### config.mk
export PLATFORM = asap7
export DESIGN_NAME = set_coverage_collector
export DESIGN_NICKNAME = d
export VERILOG_FILES = /design/src/rtl/set_cov_pkg.sv /design/src/rtl/set_match_stage.sv /design/src/rtl/set_coverage_collector.sv
export SDC_FILE = /design/constraint.sdc
export NUM_CORES = 1
export LEC_CHECK = 0
export ABC_CLOCK_PERIOD_IN_PS = 445
export BUFFER_PORTS_ARGS = -buffer_cell BUFx2_ASAP7_75t_R
export CAP_MARGIN = 10
export CORE_MARGIN = 1
export CORE_UTILIZATION = 54
export CORNER = WC
export CTS_BUF_LIST = BUFx8_ASAP7_75t_R
export CTS_CLUSTER_DIAMETER = 20
export CTS_CLUSTER_SIZE = 24
export DETAILED_ROUTE_END_ITERATION = 10
export PLACE_DENSITY = 0.79
export SLEW_MARGIN = 30
export SYNTH_ARGS = -nofsm -noshare
export SYNTH_HDL_FRONTEND = slang
export SYNTH_SLANG_ARGS = --single-unit
### constraint.sdc
# times in ps, capacitances in fF
create_clock -name clk -period 445 [get_ports clk]
set_clock_uncertainty 15 [all_clocks]
set_input_delay 44.5 -clock clk [delete_from_list [all_inputs] [get_ports clk]]
set_output_delay 44.5 -clock clk [all_outputs]
set_load 0.5 [all_outputs]
### src/rtl/set_cov_pkg.sv
// rtl/set_cov_pkg.sv - shared types, defaults and helpers for the set coverage collector
package set_cov_pkg;

  localparam int DEF_WIDTH = 8;
  localparam int DEF_DEPTH = 8;
  localparam int DEF_CW    = 16;

  typedef enum logic [1:0] {
    IDLE  = 2'd0,
    RUN   = 2'd1,
    FLUSH = 2'd2
  } state_t;

  // Increment that parks at lim instead of wrapping; callers zero-extend to 32 bits.
  function automatic logic [31:0] sat_inc(input logic [31:0] v, input logic [31:0] lim);
    return (v >= lim) ? v : v + 32'd1;
  endfunction

endpackage

### src/rtl/set_match_stage.sv
// rtl/set_match_stage.sv - first pipeline stage: parallel table compare and registered match vector
module set_match_stage
  import set_cov_pkg::*;
#(
  parameter int WIDTH = DEF_WIDTH,
  parameter int DEPTH = DEF_DEPTH
) (
  input  logic                         clk,
  input  logic                         rst_n,
  input  logic                         in_valid,
  input  logic [WIDTH-1:0]             in_value,
  input  logic [DEPTH-1:0][WIDTH-1:0]  tbl,
  input  logic [DEPTH-1:0]             entry_valid,
  output logic                         s1_valid,
  output logic [DEPTH-1:0]             match_vec
);

  logic [DEPTH-1:0] match_raw;

  // One comparator per entry; unloaded entries never match.
  always_comb begin
    match_raw = '0;
    for (int i = 0; i < DEPTH; i++) begin
      match_raw[i] = entry_valid[i] && (tbl[i] == in_value);
    end
  end

  // Stage register; a reset drops whatever sample was in flight.
  always_ff @(posedge clk) begin
    if (!rst_n) begin
      s1_valid  <= 1'b0;
      match_vec <= '0;
    end else begin
      s1_valid  <= in_valid;
      match_vec <= in_valid ? match_raw : '0;
    end
  end

endmodule

### src/rtl/set_coverage_collector.sv
// rtl/set_coverage_collector.sv - programmable set table with pipelined membership coverage
module set_coverage_collector
  import set_cov_pkg::*;
#(
  parameter int WIDTH = DEF_WIDTH,
  parameter int DEPTH = DEF_DEPTH,
  parameter int CW    = DEF_CW
) (
  input  logic                     clk,
  input  logic                     rst_n,
  input  logic                     cfg_we,
  input  logic [$clog2(DEPTH)-1:0] cfg_addr,
  input  logic [WIDTH-1:0]         cfg_data,
  input  logic                     cfg_clr,
  input  logic                     start,
  input  logic                     stop,
  input  logic                     smp_valid,
  output logic                     smp_ready,
  input  logic [WIDTH-1:0]         smp_value,
  output logic [CW-1:0]            hit_count,
  output logic [CW-1:0]            miss_count,
  output logic [DEPTH-1:0]         hit_map,
  output logic [DEPTH-1:0]         entry_valid,
  output logic                     covered_all,
  output logic                     busy,
  output logic                     done
);

  localparam logic [CW-1:0] CNT_MAX = '1;

  state_t                       state, state_n;
  logic [DEPTH-1:0][WIDTH-1:0]  tbl;
  logic [DEPTH-1:0]             entry_valid_n;
  logic                         s1_valid;
  logic [DEPTH-1:0]             match_vec;
  logic                         accept;

  assign smp_ready   = (state == RUN);
  assign busy        = (state != IDLE);
  assign accept      = smp_valid && smp_ready;
  assign covered_all = ((hit_map & entry_valid) == entry_valid) && (|entry_valid);

  set_match_stage #(.WIDTH(WIDTH), .DEPTH(DEPTH)) u_match (
    .clk         (clk),
    .rst_n       (rst_n),
    .in_valid    (accept),
    .in_value    (smp_value),
    .tbl         (tbl),
    .entry_valid (entry_valid),
    .s1_valid    (s1_valid),
    .match_vec   (match_vec)
  );

  // Next-state, done pulse and table-valid update (clear first, then write).
  always_comb begin
    state_n       = state;
    done          = 1'b0;
    entry_valid_n = entry_valid;
    if (cfg_clr) entry_valid_n = '0;
    if (cfg_we)  entry_valid_n[cfg_addr] = 1'b1;
    case (state)
      IDLE:    if (start) state_n = RUN;
      RUN:     if (stop)  state_n = FLUSH;
      FLUSH: begin
        if (!s1_valid) begin
          state_n = IDLE;
          done    = 1'b1;
        end
      end
      default: state_n = IDLE;
    endcase
  end

  // Table storage needs no reset: stale entries are masked by entry_valid.
  always_ff @(posedge clk) begin
    if (state == IDLE && cfg_we) tbl[cfg_addr] <= cfg_data;
  end

  // State, table-valid bits and second-stage accumulators.
  always_ff @(posedge clk) begin
    if (!rst_n) begin
      state       <= IDLE;
      entry_valid <= '0;
      hit_count   <= '0;
      miss_count  <= '0;
      hit_map     <= '0;
    end else begin
      state <= state_n;
      if (state == IDLE) entry_valid <= entry_valid_n;
      if (state == IDLE && start) begin
        hit_count  <= '0;
        miss_count <= '0;
        hit_map    <= '0;
      end else if (s1_valid) begin
        if (|match_vec) hit_count  <= CW'(sat_inc(32'(hit_count), 32'(CNT_MAX)));
        else            miss_count <= CW'(sat_inc(32'(miss_count), 32'(CNT_MAX)));
        hit_map <= hit_map | match_vec;
      end
    end
  end

endmodule

==> out/metrics.yaml, run 1 <==
outcome:
  outcome: "complete, but fails checks"
  violations: "negative setup slack"
clocking:
  cts_tree: "done"
  h-tree-depth: 4
  clock_latency_ps: 89
  cts_buffer_depth: 2
  clk_pin_slew_ps: 22
  clkSinkCount: 123
  clock-root-buffer: "BUFx8"
  cts_buffers: 17
synthesis:
  synth_xor_area_frac: 0.141
  synth-compound-area-share: 0.148
  yosys_register_bits: 123
  yosysWarnings: 1
  synth_top_area_share: 0.426
  syn-cell-area_um2: 84.2
  syn_inst: 615
  synthTopCellsByArea: "DFFHQNx1, XOR2x2, NOR2x1"
  ys_types: 30
  synth-simple-area-share: 0.219
  synth_fa_ha_area_frac: 0
  synth_largest_area_cell: "DFFHQNx1"
  synth_fp_nets: 641
  synth_comb_area_leader: "simple AND/OR/NAND/NOR gates"
  avgSynthCellArea_um2: 0.137
  ys_seq_area_frac: 0.426
power:
  ir_drop_v: 0.00246
  leakagePower_nw: 1250
  power_density_nw_per_um2: 7350
worst_setup_path:
  r2r_cells: 5
  reg2reg_to: "hit_count[10]"
  cp_data_required_time_ps: 510
  regToRegStartpoint: "hit_count[2]"
  crit_type: "reg -> reg"
  critPathCaptureType: "flop"
  startpoint: "hit_count[2]"
  setup.worst_path.end: "hit_count[10]"
  crit_arrival_ps: 513
  crit_fanout: 5
  cp-start-kind: "flop"
  r2r_setup_slack_ps: -3
placed_design:
  io_buffers: 77
  place_area_um2: 92.5
  gp_congestion: 0.559
  pre_cts_slack_ps: -22.9
  dp_hpwl_mm: 1.19
  placed_cells: 783
final_layout:
  final_util: 0.653
  fin_cells: 833
  drive_gt1_frac: 0.421
  final_cell_mix: "BUFx2, DFFHQNx1, NOR2x1"
  layout.nets: 756
  stdcell_area_um2: 98.5
  diodes: 0
  syn_to_final_growth_pct: 17.0
  layout_commonest_cell: "BUFx2"
timing:
  fin_ws_ps: -3.08
  rsz0062_at_grt: "true"
  relSlewSlack: 0.553
  period_share: 1.01
  fmax_ghz: 2.23
  worst_pin_slew_ps: 143
  post-route-min-period_ps: 448
  hold_viol_final: 0
  whs_ps: 4.59
  slew_viol_final: 0
  setup_viol: 1
detailed_routing:
  route.detailed.drc: 0
  first_pass_iters: 4
  ant_nets: 0
  routed_wl_mm: 1.65
  routedWlPerCell_um: 1.98
  vias_per_cell: 6.87
  vias: 5723
  drt_iter0_markers: 113
floorplanning:
  rows: 45
  fp.dieW_um: 14.5
  dieArea_um2: 210
  coreArea_um2: 151
  die_h_um: 14.5
  io_pins: 78
  initial_core_util: 0.558
grt:
  grt_pass1_wl_mm: 2.62
  groute.usage.overall: 0.0989
  grt_max_degree: 26
  grt_pass1_vias: 5371
  grt_overflow: 0
flow_run:
  cap_violations: 0
hold_path:
  hold_class: "in -> reg"
[worst min path at each step]
| stage | start | endpoint | slack (ps) | cells past startpoint |
|---|---|---|---|---|
| 2_1_floorplan | cfg_data[7] | tbl[15] | 42 | 1 |
| 3_3_place_gp | hit_count[11] | hit_count[11] | 77 | 1 |
| 3_5_place_dp | hit_count[11] | hit_count[11] | 80 | 1 |
| 4_1_cts | stop | state[1] | 3 | 3 |
| 5_1_grt | stop | state[1] | 1 | 3 |
| 6_report | stop | state[1] | 5 | 3 |
[what timing repair did]
action	4_1_cts	5_1_grt
cloned	0	0
setup buffers	7	2
gates resized for setup	2	5
pin swaps	4	6
hold buffers	9	0
setup endpoints to repair	10	6
endpoints found under the hold margin	49	0
[critical path, cell delays in order (launching register included)]
cell      delay [ps]
DFFHQNx1          80
OR4x2             76
OR5x1             91
OR3x1             67
OR3x1             55
OA211x2           56
[cell usage after synthesis (all sizes together)]
cell and n:
OAI21 11, AND2 15, NAND2 19, AO221 1, NAND3 1, DFFHQN 123, OA211 8, NOR2 72
OR5 2, BUF 40, OR3 9, AO21 56, NOR3 3, AOI21 5, XOR2 64, AOI211 3
OA21 36, OR2 8, AO22 3, AND4 32, OR4 14, AND3 20, AND5 2, INV 58
XNOR2 10
[power by group]
group | leakage (nW) | switching [mW] | internal [mW] | total, mW
Clock | 79.7 | 0.0958 | 0.135 | 0.230
Sequential | 348 | 0.0295 | 0.318 | 0.348
Combinational | 826 | 0.0472 | 0.0975 | 0.146
[sequential cells by signal (all words and copies together) (netlist names)]
signal	flops
u_match.match_vec	8
hit_map	8
state	2
entry_valid	8
miss_count	16
tbl	64
u_match.s1_valid	1
hit_count	16
[per-stage QoR]
step | power, mW | setup TNS [ps]
4_1_cts | 0.724 | 0
3_5_place_dp | 0.499 | -93.1
2_1_floorplan | 0.482 | -149
5_1_grt | 0.742 | -33.5
3_3_place_gp | 0.496 | -26.0
6_report | 0.724 | -3.08
[layout make-up]
cell class                      count  area [um2]
Tap cell                           90        2.62
Clock buffer                       22        3.85
Inverter                           58        2.57
Fill cell                         715        52.4
Clock inverter                     10       0.583
Sequential cell                   123        35.9
Multi-Input combinational cell    394        42.9
Timing Repair Buffer              136        10.1
[kinds of logic (layout without fill, tap and decap cells)]
family	after synthesis	after routing
XOR/XNOR	74	74
buffers and inverters	98	226
AND/OR/NAND/NOR	197	197
flip-flops	123	123
AO/OA/AOI/OAI	123	123
[layer usage]
metal	vias to the layer above	track usage	routed length (um)
M7	-	0	0
M6	0	0	0
M5	0	0.0265	39
M4	53	0.0373	186
M3	335	0.198	804
M2	3072	0.220	622
M1	2263	-	-
Note: power is estimated with default switching activity, not from simulation.
==> run 2, diff against run 1 <==
--- a/config.mk
+++ b/config.mk
@@ -5,17 +5,17 @@
 export SDC_FILE = /design/constraint.sdc
 export NUM_CORES = 1
 export LEC_CHECK = 0
-export ABC_CLOCK_PERIOD_IN_PS = 445
+export ABC_CLOCK_PERIOD_IN_PS = 470
 export BUFFER_PORTS_ARGS = -buffer_cell BUFx2_ASAP7_75t_R
 export CAP_MARGIN = 10
 export CORE_MARGIN = 1
-export CORE_UTILIZATION = 54
+export CORE_UTILIZATION = 60
 export CORNER = WC
 export CTS_BUF_LIST = BUFx8_ASAP7_75t_R
 export CTS_CLUSTER_DIAMETER = 20
 export CTS_CLUSTER_SIZE = 24
 export DETAILED_ROUTE_END_ITERATION = 10
-export PLACE_DENSITY = 0.79
+export PLACE_DENSITY = 0.83
 export SLEW_MARGIN = 30
 export SYNTH_ARGS = -nofsm -noshare
 export SYNTH_HDL_FRONTEND = slang
==> constraint.sdc (replaced) <==
# times in ps, capacitances in fF
create_clock -name clk -period 470 [get_ports clk]
set_clock_uncertainty 15 [all_clocks]
set_input_delay 47 -clock clk [delete_from_list [all_inputs] [get_ports clk]]
set_output_delay 47 -clock clk [all_outputs]
set_load 1 [all_outputs]
==> run 2 against run 1 <==
The run now ends clean. Global-route usage up 0.42 points. Via count is 3.3% lower. Sequential share of layout area is 0.95 points higher. Setup slack better by 14 ps. Sequential cell count unchanged. Register-to-register slack gained 14 ps. First-iteration DRC count fell by 19%. Total power decreased by 7.2%. Core utilization increased by 5.0 points. Sequential power is 5% lower. Clock power fell by 10%. Critical path depth is the same. Critical endpoint unchanged.
==> out/metrics.yaml, run 2 (synthesis results as in run 1) <==
final_layout:
  syn_to_final_growth_pct: 14.0
  final_util: 0.702  # +0.0497
  largest_reg_flops: 64  # unchanged
  reg_top3: "tbl: 64 flops, hit_count: 16 flops, miss_count: 16 flops"
  top_register: "tbl"
  stdcell_area_um2: 96.0  # -2.5%
  seq_area_um2: 35.9  # unchanged
  layout.nets: 729  # -3.6%
  final_cell_mix: "DFFHQNx1, BUFx2, NOR2x1"
  diodes: 0  # unchanged
  fill_cells: 691  # -3.4%
  layout_commonest_cell: "DFFHQNx1"
  multi_input_area_um2: 42.9  # about the same
  drive_gt1_frac: 0.396  # -0.0249
timing:
  hold_viol_final: 0  # unchanged
  relSlewSlack: 0.570  # +0.0164
  fmax_ghz: 2.18  # -2.4%
  rsz0062_at_grt: "false"
  period_share: 0.977  # -0.0296
  setup_viol: 0  # -1
  slew_viol_final: 0  # unchanged
  worst_pin_slew_ps: 138  # -5.25 ps
  post-route-min-period_ps: 459  # +11.2 ps
  whs_ps: 7.60  # +3.01 ps
power:
  p_switching_uw: 161  # -6.7%
  ir_drop_v: 0.00322  # +31%
  power_density_nw_per_um2: 7010  # -4.7%
  p_comb_frac: 0.204  # +0.003
  leakagePower_nw: 1200  # -4.5%
  p_clk_frac: 0.306  # -0.012
  switching_share: 0.239  # +0.00123
  p_int_uw: 510  # -7.3%
  pwr-share-seq: 0.490  # +0.009
clocking:
  clock-root-buffer: "BUFx8"
  clk_pin_slew_ps: 21  # about the same
  cts_buffers: 17  # unchanged
  clkSinkCount: 123  # unchanged
  cts_tree: "done"
  clock_latency_ps: 88  # about the same
  cts_buffer_depth: 2  # unchanged
  h-tree-depth: 4  # unchanged
placed_design:
  gp_congestion: 0.543  # -2.8%
  io_buffers: 77  # unchanged
  dp_hpwl_mm: 1.16  # -2.7%
  place_area_um2: 90.8  # -1.9%
detailed_routing:
  routedWlPerCell_um: 1.96  # -0.98%
  route.detailed.drc: 0  # unchanged
  drt_iter0_markers: 92  # -19%
  first_pass_iters: 3  # -1
  ant_nets: 0  # unchanged
  routed_wl_mm: 1.57  # -4.9%
  vias_per_cell: 6.92  # +0.67%
  vias: 5533  # -3.3%
worst_setup_path:
  critPathCaptureType: "flop"
  crit_arrival_ps: 524  # +11 ps
  cp-start-kind: "flop"
  crit_fanout: 5  # unchanged
  cp_data_required_time_ps: 535  # +24 ps
  crit_type: "reg -> reg"
  r2r_setup_slack_ps: 11  # +14 ps
floorplanning:
  rows: 43  # -4.4%
  io_pins: 78  # unchanged
  coreArea_um2: 137  # -9.4%
  initial_core_util: 0.616  # +0.0581
  fp.dieW_um: 13.8  # -4.4%
  die_h_um: 13.8  # -4.4%
  dieArea_um2: 192  # -8.6%
grt:
  groute.usage.overall: 0.103  # +0.00421
  grt_max_degree: 26  # unchanged
  grt_pass1_vias: 5212  # -3.0%
  grt_overflow: 0  # unchanged
  grt_pass1_wl_mm: 2.51  # -4.1%
hold_path:
  hold_class: "in -> reg"
flow_run:
  cap_violations: 0  # unchanged
outcome:
  outcome: "finished clean"
run 2: power groups by stage:
stage	clock network [mW]	registers [mW]	logic [mW]
2_1_floorplan	0	0.334	0.123
3_3_place_gp	0	0.336	0.133
3_5_place_dp	0	0.337	0.135
4_1_cts	0.207	0.330	0.137
5_1_grt	0.215	0.332	0.144
6_report	0.206	0.330	0.137
run 2: final cells by class:
class                           instances  share of cell area
Inverter                               58              0.0266
Clock inverter                         10             0.00653
Multi-Input combinational cell        394               0.446
Tap cell                               86              0.0261
Clock buffer                           20              0.0365
Sequential cell                       123               0.374
Timing Repair Buffer                  109              0.0843
run 2: final timing paths:
path,cells after the start,end,startpoint
hold / removal,2,u_match.s1_valid,smp_valid
hold reg to reg,1,miss_count[15],miss_count[15]
setup reg to reg,5,hit_count[10],hit_count[2]
setup / recovery,5,hit_count[10],hit_count[2]
run 2: repair_timing:
item | 4_1_cts | 5_1_grt
pin swaps | 0 | 2
hold buffers | 10 | 0
endpoints found under the setup margin | 1 | 3
endpoints found under the hold margin | 38 | 0
setup buffers | 2 | 1
resized for setup | 0 | 2
run 2: worst max-delay path: stages (launching register included):
cell      delay (ps)
DFFHQNx1          88
OR4x2             76
OR5x1             84
OR3x1             71
OR3x1             56
OA211x2           60
run 2: routing by layer:
metal | global-route usage | wire [um] | vias to the layer above
M1 | - | - | 2207
M2 | 0.234 | 609 | 2952
M3 | 0.203 | 757 | 336
M4 | 0.0392 | 165 | 38
M5 | 0.0290 | 39 | 0
M6 | 0 | 0 | 0
M7 | 0 | 0 | -
run 2: per-stage QoR:
step	cells	setup slack, ps	TNS [ps]	power [mW]
CTS	799	5.73	0	0.674
finish	800	10.7	0	0.672
detailed placement	757	9.79	0	0.472
global placement	757	18.2	0	0.469
floorplan	615	-31.0	-31.0	0.457
global route	800	1.75	0	0.691
